$ cat src/rtl/keypad_scanner.sv
// rtl/keypad_scanner.sv - 4x4 hex keypad column scanner with debounce and one code per press.
// Optional build macro KEYPAD_REPEAT_EN adds auto-repeat pulses while a key stays held.
module keypad_scanner #(
  parameter int CLK_DIV        = 1000,
  parameter int DEBOUNCE_TICKS = 4,
  parameter int REPEAT_TICKS   = 250
) (
  input  logic       clk,
  input  logic       reset,
  input  logic [3:0] rows_in,
  output logic [3:0] cols_out,
  output logic [3:0] key,
  output logic       key_valid,
  output logic       key_held
);

  localparam int CW = (CLK_DIV > 1) ? $clog2(CLK_DIV) : 1;
  localparam int DW = $clog2(DEBOUNCE_TICKS + 1);
  // Nibble index is {row, col}: rows top-to-bottom, columns left-to-right.
  localparam logic [63:0] KEYMAP = 64'hDF0E_C987_B654_A321;

  typedef enum logic [1:0] {SCAN, DEBOUNCE, HELD} state_t;

  state_t          state_q, state_d;
  logic [CW-1:0]   div_q, div_d;
  logic [3:0]      rs_meta_q, rs_q;
  logic [3:0]      cols_q, cols_d;
  logic [3:0]      row_q, row_d;
  logic [DW-1:0]   dcnt_q, dcnt_d, dcnt_inc;
  logic [DW-1:0]   rcnt_q, rcnt_d, rcnt_inc;
  logic [3:0]      key_q, key_d;
  logic            valid_q, valid_d;
  logic            held_q, held_d;
  logic            tick, onehot, accept;
  logic [3:0]      rot;

`ifdef KEYPAD_REPEAT_EN
  localparam int RW = $clog2(REPEAT_TICKS + 1);
  logic [RW-1:0]   rep_q, rep_d, rep_inc;
  assign rep_inc = rep_q + RW'(1);
`else
  logic unused_repeat;
  assign unused_repeat = (REPEAT_TICKS > 0);
`endif

  function automatic logic [3:0] key_code(input logic [3:0] col, input logic [3:0] row);
    logic [1:0] ci, ri;
    ci = col[3] ? 2'd3 : col[2] ? 2'd2 : col[1] ? 2'd1 : 2'd0;
    ri = row[3] ? 2'd3 : row[2] ? 2'd2 : row[1] ? 2'd1 : 2'd0;
    return KEYMAP[{ri, ci, 2'b00} +: 4];
  endfunction

  assign tick     = (div_q == CW'(CLK_DIV - 1));
  assign div_d    = tick ? '0 : div_q + CW'(1);
  assign onehot   = (rs_q != 4'd0) && ((rs_q & (rs_q - 4'd1)) == 4'd0);
  assign rot      = {cols_q[2:0], cols_q[3]};
  assign dcnt_inc = dcnt_q + DW'(1);
  assign rcnt_inc = rcnt_q + DW'(1);

  always_comb begin
    state_d = state_q;
    cols_d  = cols_q;
    row_d   = row_q;
    dcnt_d  = dcnt_q;
    rcnt_d  = rcnt_q;
    key_d   = key_q;
    held_d  = held_q;
    valid_d = 1'b0;
    accept  = 1'b0;
`ifdef KEYPAD_REPEAT_EN
    rep_d   = rep_q;
`endif
    if (tick) begin
      unique case (state_q)
        SCAN: begin
          // Zero or multiple rows (ghosting) both just move on to the next column.
          if (onehot) begin
            row_d  = rs_q;
            dcnt_d = DW'(1);
            if (DEBOUNCE_TICKS == 1) accept = 1'b1;
            else state_d = DEBOUNCE;
          end else begin
            cols_d = rot;
          end
        end
        DEBOUNCE: begin
          if (rs_q == row_q) begin
            dcnt_d = dcnt_inc;
            if (dcnt_inc == DW'(DEBOUNCE_TICKS)) accept = 1'b1;
          end else begin
            dcnt_d  = '0;
            cols_d  = rot;
            state_d = SCAN;
          end
        end
        HELD: begin
          if (rs_q == 4'd0) begin
            rcnt_d = rcnt_inc;
`ifdef KEYPAD_REPEAT_EN
            rep_d  = '0;
`endif
            if (rcnt_inc == DW'(DEBOUNCE_TICKS)) begin
              held_d  = 1'b0;
              cols_d  = rot;
              state_d = SCAN;
            end
          end else begin
            rcnt_d = '0;
`ifdef KEYPAD_REPEAT_EN
            rep_d  = rep_inc;
            if (rep_inc == RW'(REPEAT_TICKS)) begin
              valid_d = 1'b1;
              rep_d   = '0;
            end
`endif
          end
        end
        default: state_d = SCAN;
      endcase
    end
    if (accept) begin
      key_d   = key_code(cols_q, row_d);
      valid_d = 1'b1;
      held_d  = 1'b1;
      rcnt_d  = '0;
      state_d = HELD;
`ifdef KEYPAD_REPEAT_EN
      rep_d   = '0;
`endif
    end
  end

  always_ff @(posedge clk) begin
    if (reset) begin
      state_q   <= SCAN;
      div_q     <= '0;
      rs_meta_q <= 4'd0;
      rs_q      <= 4'd0;
      cols_q    <= 4'b0001;
      row_q     <= 4'd0;
      dcnt_q    <= '0;
      rcnt_q    <= '0;
      key_q     <= 4'h0;
      valid_q   <= 1'b0;
      held_q    <= 1'b0;
`ifdef KEYPAD_REPEAT_EN
      rep_q     <= '0;
`endif
    end else begin
      state_q   <= state_d;
      div_q     <= div_d;
      rs_meta_q <= rows_in;
      rs_q      <= rs_meta_q;
      cols_q    <= cols_d;
      row_q     <= row_d;
      dcnt_q    <= dcnt_d;
      rcnt_q    <= rcnt_d;
      key_q     <= key_d;
      valid_q   <= valid_d;
      held_q    <= held_d;
`ifdef KEYPAD_REPEAT_EN
      rep_q     <= rep_d;
`endif
    end
  end

  assign cols_out  = cols_q;
  assign key       = key_q;
  assign key_valid = valid_q;
  assign key_held  = held_q;

endmodule

$ cat config.mk
export PLATFORM = ihp-sg13g2
export DESIGN_NAME = keypad_scanner
export DESIGN_NICKNAME = d
export VERILOG_FILES = /design/src/rtl/keypad_scanner.sv
export SDC_FILE = /design/constraint.sdc
export NUM_CORES = 1
export LEC_CHECK = 0
export BUFFER_PORTS_ARGS = -buffer_cell sg13g2_buf_2
export CAP_MARGIN = 20
export CORE_MARGIN = 25
export CORE_UTILIZATION = 24
export CTS_CLUSTER_SIZE = 7
export DETAILED_ROUTE_END_ITERATION = 6
export PLACE_DENSITY_LB_ADDON = 0.25
export SLEW_MARGIN = 20
export SYNTH_ARGS = -nofsm -noshare
export SYNTH_HDL_FRONTEND = slang
export SYNTH_SLANG_ARGS = --single-unit
$ cat constraint.sdc
create_clock -name clk -period 1.8 [get_ports clk]
set_clock_uncertainty 0.05 [all_clocks]
set_input_delay 0.18 -clock clk [delete_from_list [all_inputs] [get_ports clk]]
set_output_delay 0.18 -clock clk [all_outputs]
set_load 0.01 [all_outputs]
### Word-level counts from Yosys, hierarchy flattened

Cells that the tools add are included.

| storage, ports and cells | value |
|---|---|
| output and inout port bits | 10 |
| input bits | 6 |
| register bits | 40 |

| cells by class | value |
|---|---|
| equality and inequality tests | 15 |
| shifts and indexed selects | 1 |
| $add $sub $neg | 4 |
| muxes and demuxes | 35 |
| reduce and logical (&&, ||, !) cells | 20 |
| bitwise operators | 1 |

Operator list:

| operator | number |
|---|---|
| 64-bit by 7-bit variable part select with 4-bit output (first input constant) | 1 |
| 4-bit 2-to-1 mux | 7 |
| 2-bit 2-to-1 mux | 10 |
| 1-bit 2-to-1 mux | 12 |
| 3-bit != test (second input constant) | 4 |
| 4-bit case mux with 3 select lines | 1 |
| 10-bit by 1-bit adder with 10-bit output (second input constant) | 1 |
| 10-bit equality test (second input constant) | 1 |
| 2-bit != test (second input constant) | 5 |
| 5-bit AND reduction | 2 |
| 2-bit nonzero test | 5 |
| 3-bit 2-to-1 mux | 3 |
| 4-bit zero test | 2 |
| 3-bit by 1-bit adder with 3-bit output (second input constant) | 2 |
| 3-bit equality test (second input constant) | 2 |
| 2-bit case mux with 3 select lines | 1 |
| 3-bit case mux with 2 select lines | 1 |
| 3-bit AND reduction | 2 |
| 6-bit AND reduction | 1 |
| 4-bit AND | 1 |
| 4-bit equality test | 1 |
| 4-bit AND reduction | 1 |
| 4-bit nonzero test | 1 |
| 2-bit OR reduction | 2 |
| other kinds (7) | 7 |

### Logic depth before layout (Yosys ltp)

Gate-level depths: netlist (run 1).

| logic depth | value |
|---|---|
| word-level depth | 11 |
| gate-level depth with buffers | 9 |
| gate-level depth less buffers | 7 |

### Worst setup path after synthesis (run 1)

No wires, ideal clock.

| path | value |
|---|---|
| kind | register -> register |
| start | reg rs_q[1] |
| end | reg cols_q[0] (netlist: cols_out[0]) |
| data required time | 1631 ps |
| slack | 364 ps |
| data arrival time | 1267 ps |
| clock period less this slack | 1436 ps |
| cell stages (with the launch flop) | 10 |
| path through | dfrbpq_1 > buf_8 > xor2_1 > nor3_1 > nand4_1 > nor2b_1 > nand3b_1 > buf_1 > mux2_1 > or2_1 |

| between the ends | value |
|---|---|
| word-level cells in the longest chain between the ends | 6 |

Ends and longest elaborated chain:

| what | line | RTL |
|---|---|---|
| start, declared | 26 | `logic [3:0] rs_meta_q, rs_q;` |
| start signal, assigned | 153 | `rs_q <= rs_meta_q;` |
| 4-bit by 1-bit subtractor with 4-bit output | 55 | `assign onehot = (rs_q != 4'd0) && ((rs_q & (rs_q - 4'd1)) == 4'd0);` |
| 4-bit AND | 55 |  |
| 4-bit zero test | 55 |  |
| 1-bit logical AND | 55 |  |
| 2-bit != test (no line) | -- |  |
| 6-bit AND reduction (no line) (*) | -- |  |
| end signal, assigned | 154 | `cols_q <= cols_d;` |
| end, declared | 27 | `logic [3:0] cols_q, cols_d;` |

Every way passes the cells marked *; elsewhere a longest branch is shown, timed or not.
A chain may end at the register's enable or synchronous reset.

### Worst setup path in the final report (run 1)

| path | value |
|---|---|
| start | reg rs_q[1] |
| end | reg key_q[1] (netlist: key[1]) |

| between the ends | value |
|---|---|
| word-level cells in the longest chain between the ends | 11 |

Ends and longest elaborated chain:

| what | line | RTL |
|---|---|---|
| 4-bit by 1-bit subtractor with 4-bit output | 55 |  |
| 4-bit AND | 55 |  |
| 4-bit zero test | 55 |  |
| 1-bit logical AND | 55 |  |
| 4-bit 2-to-1 mux | 77 | `if (onehot) begin` |
| 4-bit 2-to-1 mux | 74 | `unique case (state_q)` |
| 4-bit 2-to-1 mux | 73 | `if (tick) begin` |
| 1-bit 2-to-1 mux | 49 | `ri = row[3] ? 2'd3 : row[2] ? 2'd2 : row[1] ? 2'd1 : 2'd0;` |
| 2-bit 2-to-1 mux (2 in a row) | 49 |  |
| 64-bit by 7-bit variable part select with 4-bit output | 50 | `return KEYMAP[{ri, ci, 2'b00} +: 4];` |
| end signal, assigned | 158 | `key_q <= key_d;` |
| end, declared | 31 | `logic [3:0] key_q, key_d;` |

Several ways; a longest one is shown, not always the timed one.

==> results of run 1 <==
==> cells in the final DEF (no fill, tap or decap), drive strengths merged <==
cell	synthesis	final
a21o	4	4
a21oi	15	15
a221oi	3	3
a22oi	5	5
and2	1	1
and3	2	2
and4	1	1
buf	11	42
dfrbpq	40	40
inv	7	7
mux2	8	8
nand2	17	17
nand2b	9	9
nand3	6	6
nand3b	4	4
nand4	5	5
nor2	31	31
nor2b	23	23
nor3	7	7
nor4	5	5
o21ai	6	6
or2	4	4
or3	2	2
or4	3	3
tiehi	1	40
xnor2	6	6
xor2	8	8
==> final cells by class <==
cell class	count	area, um^2
fill	1108	11400
inverter	7	38.1
sequential	40	1960
multi-input combinational	175	1760
clock buffer	9	131
tie	40	290
timing repair buffer	33	269
==> registers in the layout, indices dropped and copies added, names as in the netlist <==
name       cells
key_valid      1
cols_out       4
state_q        2
div_q         10
rs_meta_q      4
dcnt_q         3
rs_q           4
row_q          4
rcnt_q         3
key_held       1
key            4
==> stage by stage <==
| step | power (mW) | hold slack (ns) | worst slack (ns) | utilization (%) | instance area [um^2] |
|---|---|---|---|---|---|
| floorplan | 1.27 | 0.196 | 0.364 | - | 4170 |
| global placement | 1.29 | 0.201 | 0.162 | 27.3 | 4320 |
| detailed placement | 1.29 | 0.201 | 0.217 | 27.3 | 4320 |
| CTS | 1.69 | 0.0304 | 0.210 | 28.1 | 4450 |
| global route | 1.73 | 0.0176 | 0.0523 | 28.1 | 4450 |
| finish | 1.66 | 0.0478 | 0.209 | 28.1 | 4450 |
==> layer usage <==
metal	vias up	GRT usage [%]	wire length, um
Metal1	930	-	-
Metal2	763	7.09	3200
Metal3	33	4.95	2960
Metal4	0	0	152
Metal5	-	0	0
==> worst max path at each step <==
stage,startpoint,end
after floorplan,rs_q[1]$_SDFF_PP0_,cols_out[0]$_SDFFE_PP1P_
after global placement,rs_q[1]$_SDFF_PP0_,key[0]$_SDFFE_PP0P_
after detailed placement,rs_q[1]$_SDFF_PP0_,cols_out[1]$_SDFFE_PP0P_
after CTS,rs_q[1]$_SDFF_PP0_,cols_out[1]$_SDFFE_PP0P_
after global routing,rs_q[1]$_SDFF_PP0_,key[0]$_SDFFE_PP0P_
final,rs_q[1]$_SDFF_PP0_,key[1]$_SDFFE_PP0P_
==> power by group <==
group	switching [mW]	internal [mW]
registers	0.00702	1.21
clock network	0.207	0.183
logic	0.0332	0.0210
==> critical path: cells and delay by family, from the launching register on <==
family	cells	cell delay [ns]
multiplexers	1	0.17
XOR/XNOR	1	0.13
flip-flops	1	0.26
AO/OA/AOI/OAI	3	0.54
buffers and inverters	1	0.16
AND/OR/NAND/NOR	2	0.15
==> cell families (layout without fill, tap and decap cells) <==
group,count (synthesis),after routing,synth area share (%)
buf+inv,18,49,3.97
flops,40,40,50.5
simple gates,120,120,27.7
mux,8,8,3.74
compound gates,33,33,8.73
xor+xnor,14,14,5.23
other cells,1,40,0.187
==> impl_metrics.env, run 1 <==
export IMPL_status="completed"
export IMPL_drv_fanout=0
export IMPL_syn_cell_area_mm2=0.00388
export IMPL_fin_cells=304
export IMPL_ys_warn_count=1
export IMPL_drive_above_1_share_pct=8.55
export IMPL_tap_cells=0
export IMPL_port_buffers=15
export IMPL_tightest_slew_ns=0.307
export IMPL_cts_buffer_depth=2
export IMPL_leakagePower_nw=716
export IMPL_cts_tree="done"
export IMPL_place_hpwl_um=4700
export IMPL_antenna_found_initial=0
export IMPL_reg2reg_depth=8
export IMPL_wirelength_um=6310
export IMPL_postCtsSetupRepairBufs=0
export IMPL_vias=1726
export IMPL_synth_seq_cells=40
export IMPL_slew_headroom_pct=87.8
export IMPL_grt_overflow=0
export IMPL_drc=0
export IMPL_synth_top_area_share_pct=50.5
export IMPL_critPathMaxStageDelay_ns=0.26
export IMPL_ioPinCount=16
export IMPL_ys_seq_area_share_pct=50.5
export IMPL_drtIter0Drc=43
export IMPL_timing_final_crit_share_pct=88.4
export IMPL_worst_setup_path_type="flop to flop"
export IMPL_grt_pass1_vias=1757
export IMPL_tns_ns=0
export IMPL_place_inst=295
export IMPL_r2r_start="rs_q[1]$_SDFF_PP0_"
export IMPL_ant_nets=0
export IMPL_die_area_mm2=0.0314
export IMPL_endpoint_kind="flop"
export IMPL_cts_root_buf="buf_4"
export IMPL_clkSlewWorstSetupHoldPaths_ns=0.04
export IMPL_pwr_density_cell_mw_per_mm2=374
export IMPL_hp_class="input port to flop"
export IMPL_syn_area_per_cell_um2=16.6
export IMPL_crit_fanout=8
export IMPL_cpMostUsedCell="nor3_1"
export IMPL_initial_core_util_pct=24.6
export IMPL_rsz0062_at_grt="no"
export IMPL_slew_violations=0
export IMPL_ys_types=31
export IMPL_hold_start="rows_in[1]"
export IMPL_rr_endpoint="key[1]$_SDFFE_PP0P_"
export IMPL_cp_start_kind="flop"
export IMPL_cp_slowest_cell="dfrbpq_1"
export IMPL_insertion_delay_ns=0.23
export IMPL_syn_inst=234
export IMPL_antenna_cells=0
export IMPL_timing_fmax_mhz=628
export IMPL_grt_pass1_wl_um=10200
export IMPL_nets=312
export IMPL_regToRegSetupSlack_ns=0.21
export IMPL_area_delta_synth_final_pct=14.6
export IMPL_fin_crit_ns=1.59
export IMPL_vdd_drop_max_mv=3.05
export IMPL_synth_most_common_cell="dfrbpq_1"
export IMPL_grtUsageTotal_pct=2.95
export IMPL_die_h_um=177
export IMPL_numCtsBuffers=9
export IMPL_grt_max_degree=9
export IMPL_finalSetupViolCount=0
export IMPL_synthFlopType="dfrbpq_1"
export IMPL_core_mm2=0.0158
export IMPL_synth_common_cells="dfrbpq_1, nor2_1, nor2b_1"
export IMPL_holdPathStages=2
export IMPL_rows=33
export IMPL_viasPerCell=5.68
export IMPL_crit_arrival_ns=1.64
export IMPL_synth_area_leaders="dfrbpq_1, nor2_1, nor2b_1"
export IMPL_worstPathCellList="xor2_1, a22oi_1, a21o_1, buf_2, mux2_1, nor3_1, nor3_1, a221oi_1"
export IMPL_required_ns=1.84
export IMPL_yosysTopAreaCell="dfrbpq_1"
export IMPL_cts_hold_buffers=0
export IMPL_hold_viol_final=0
export IMPL_h_tree_depth=3
export IMPL_routedWlPerCell_um=20.8
export IMPL_ctsResizeCount=0
export IMPL_drtPass1Iterations=4
export IMPL_holdPathEnd="rs_meta_q[1]$_SDFF_PP0_"
export IMPL_gp_congestion=0.471
export IMPL_maxCapViolations=0
export IMPL_clock_sinks=40
export IMPL_die_w_um=177
Power figures use the tool's default switching activity.
==> run 2, diff against run 1 <==
ABC_AREA = 1   (was not set)
==> run 2 against run 1 <==
Worst setup slack better by 0.048 ns. Cell area down 7.0%. Sequential share of layout area up 3.3 points.
==> impl_metrics.env, run 2 <==
export IMPL_ant_nets=0
export IMPL_die_w_um=172
export IMPL_drtPass1Iterations=4
export IMPL_cts_hold_buffers=0
export IMPL_h_tree_depth=3
export IMPL_gp_congestion=0.445
export IMPL_yosysTopAreaCell="dfrbpq_1"
export IMPL_slew_violations=0
export IMPL_fin_cells=300
export IMPL_tightest_slew_ns=0.247
export IMPL_crit_buf_inv=0
export IMPL_required_ns=1.87
export IMPL_largest_register_ffs=10
export IMPL_status="completed"
export IMPL_grt_overflow=0
export IMPL_place_hpwl_um=4160
export IMPL_hold_ws_ns=0.0515
export IMPL_drtIter0Drc=63
export IMPL_synth_common_cells="nand2_1, dfrbpq_1, inv_1"
export IMPL_rsz0062_at_grt="no"
export IMPL_finalSetupViolCount=0
export IMPL_place_inst=291
export IMPL_cp_start_kind="flop"
export IMPL_maxCapViolations=0
export IMPL_fin_ws_ns=0.256
export IMPL_wirelength_um=5370
export IMPL_slew_headroom_pct=90.1
export IMPL_largest_register="div_q"
export IMPL_timing_fmax_mhz=648
export IMPL_synth_area_leaders="dfrbpq_1, nand2_1, nor2_1"
export IMPL_drc=0
export IMPL_layout_commonest_cell="nand2_1"
export IMPL_hold_viol_final=0
export IMPL_area_delta_synth_final_pct=15.1
export IMPL_synth_seq_cells=40
export IMPL_clock_sinks=40
export IMPL_viasPerCell=5.00
export IMPL_syn_area_per_cell_um2=15.2
export IMPL_ys_types=25
export IMPL_drive_above_1_share_pct=14.3
export IMPL_nets=308
export IMPL_synth_top_area_share_pct=54.5
export IMPL_place_ws_ns=0.250
export IMPL_synthFlopType="dfrbpq_1"
export IMPL_numCtsBuffers=9
export IMPL_cpLargestDelayFamily="simple AND/OR/NAND/NOR gates"
export IMPL_stdcell_area_mm2=0.00414
export IMPL_routedWlPerCell_um=17.9
export IMPL_cts_root_buf="buf_4"
export IMPL_synth_most_common_cell="nand2_1"
export IMPL_tns_ns=0
export IMPL_cts_buffer_depth=2
export IMPL_endpoint_kind="flop"
export IMPL_drv_fanout=0
export IMPL_worst_setup_path_type="flop to flop"
export IMPL_syn_inst=237
export IMPL_crit_arrival_ns=1.61
export IMPL_ys_warn_count=1
export IMPL_postCtsSetupRepairBufs=0
export IMPL_hp_class="input port to flop"
export IMPL_core_mm2=0.0143
export IMPL_clkSlewWorstSetupHoldPaths_ns=0.04
export IMPL_worstPathCellList="nand2_2, nor2b_2, nand2_2, nor2_2, nand3_1, a21oi_2, nand2_2, nor2b_2, nand2_2, nand2_2, nand2_2, nand2_1"
export IMPL_fin_crit_ns=1.54
export IMPL_cts_tree="done"
export IMPL_grt_max_degree=9
export IMPL_grt_pass1_wl_um=9190
export IMPL_antenna_found_initial=0
export IMPL_grtUsageTotal_pct=2.84
export IMPL_critPathMaxStageDelay_ns=0.25
export IMPL_rows=31
export IMPL_most_common_layout_cells="nand2_1, dfrbpq_1, tiehi"
export IMPL_grt_pass1_vias=1622
export IMPL_pwr_density_cell_mw_per_mm2=396
export IMPL_ys_seq_area_share_pct=54.5
export IMPL_vdd_drop_max_mv=5.03
export IMPL_cp_slowest_cell="nand3_1"
export IMPL_die_h_um=172
export IMPL_vias=1499
export IMPL_ctsResizeCount=0
export IMPL_ioPinCount=16
export IMPL_tap_cells=0
export IMPL_port_buffers=15
export IMPL_syn_cell_area_mm2=0.00359
export IMPL_cpMostUsedCell="nand2_2"
export IMPL_crit_fanout=8
export IMPL_die_area_mm2=0.0297
export IMPL_antenna_cells=0
export IMPL_initial_core_util_pct=25.2
export IMPL_place_area_mm2=0.00401
export IMPL_insertion_delay_ns=0.23
export IMPL_timing_final_crit_share_pct=85.8
export IMPL_leakagePower_nw=642
[run 2: changes by cell type after synthesis, moves of 4 or more]
| cell | delta |
|---|---|
| nand2_1 | +27 |
| inv_1 | +22 |
| nor2b_1 | -12 |
| nand2_2 | +9 |
| mux2_1 | -8 |
| o21ai_1 | +8 |
| nor3_1 | +7 |
| nand2b_1 | -6 |
| xnor2_1 | -6 |
| xor2_1 | -6 |
| a22oi_1 | -5 |
| nor2_1 | -5 |
| nor4_1 | -5 |
| a21o_1 | -4 |
[run 2: path summary, 6_finish.rpt]
check,from,to,slack [ns],cells after the start
worst min register to register,rs_meta_q[3]$_SDFF_PP0_,rs_q[3]$_SDFF_PP0_,0.21,1
worst max register to register,div_q[0]$_SDFF_PP0_,key[1]$_SDFFE_PP0P_,0.26,12
worst max-delay path,div_q[0]$_SDFF_PP0_,key[1]$_SDFFE_PP0P_,0.26,12
worst min-delay path,rows_in[3],rs_meta_q[3]$_SDFF_PP0_,0.05,2
[run 2: cells by family (layout without fill, tap and decap cells)]
logic type	count (synthesis)	in the layout	synth area share, %
DFF	40	40	54.5
other	1	40	0.202
xor gates and xnor gates	2	2	0.808
AOI/OAI and AO/OA	33	33	8.78
buffers and inverters	33	57	5.40
and+or+nand+nor	128	128	30.3
[run 2: final cells by class]
cell class	instances	area [um^2]
inverter	30	165
sequential	40	1960
clock buffer	9	131
multi-input combinational	163	1430
fill	980	10100
timing repair buffer	18	158
tie	40	290
[run 2: metal layers]
metal	vias to the layer above	routed length, um	track usage [%]
Metal2	614	2840	6.80
Metal5	-	0	0
Metal4	0	36	0
Metal3	6	2490	4.78
Metal1	879	-	-
[run 2: worst reg2reg max path: cells and delay by family, from the launching register on]
family           cells  stage delay (ns)
AO/OA/AOI/OAI        1             0.24
flip-flops           1             0.20
AND/OR/NAND/NOR     11             0.94
[run 2: per-stage QoR]
step	util [%]	total power, mW
2_1_floorplan	-	1.26
3_3_place_gp	28.0	1.27
3_5_place_dp	28.0	1.27
4_1_cts	29.0	1.66
5_1_grt	29.0	1.70
6_report	29.0	1.64
[run 2: power by group]
group	total (mW)	switching [mW]	internal, mW
combinational	0.0453	0.0304	0.0149
clock	0.378	0.194	0.183
sequential	1.21	0.00476	1.21
total	1.64	0.230	1.41
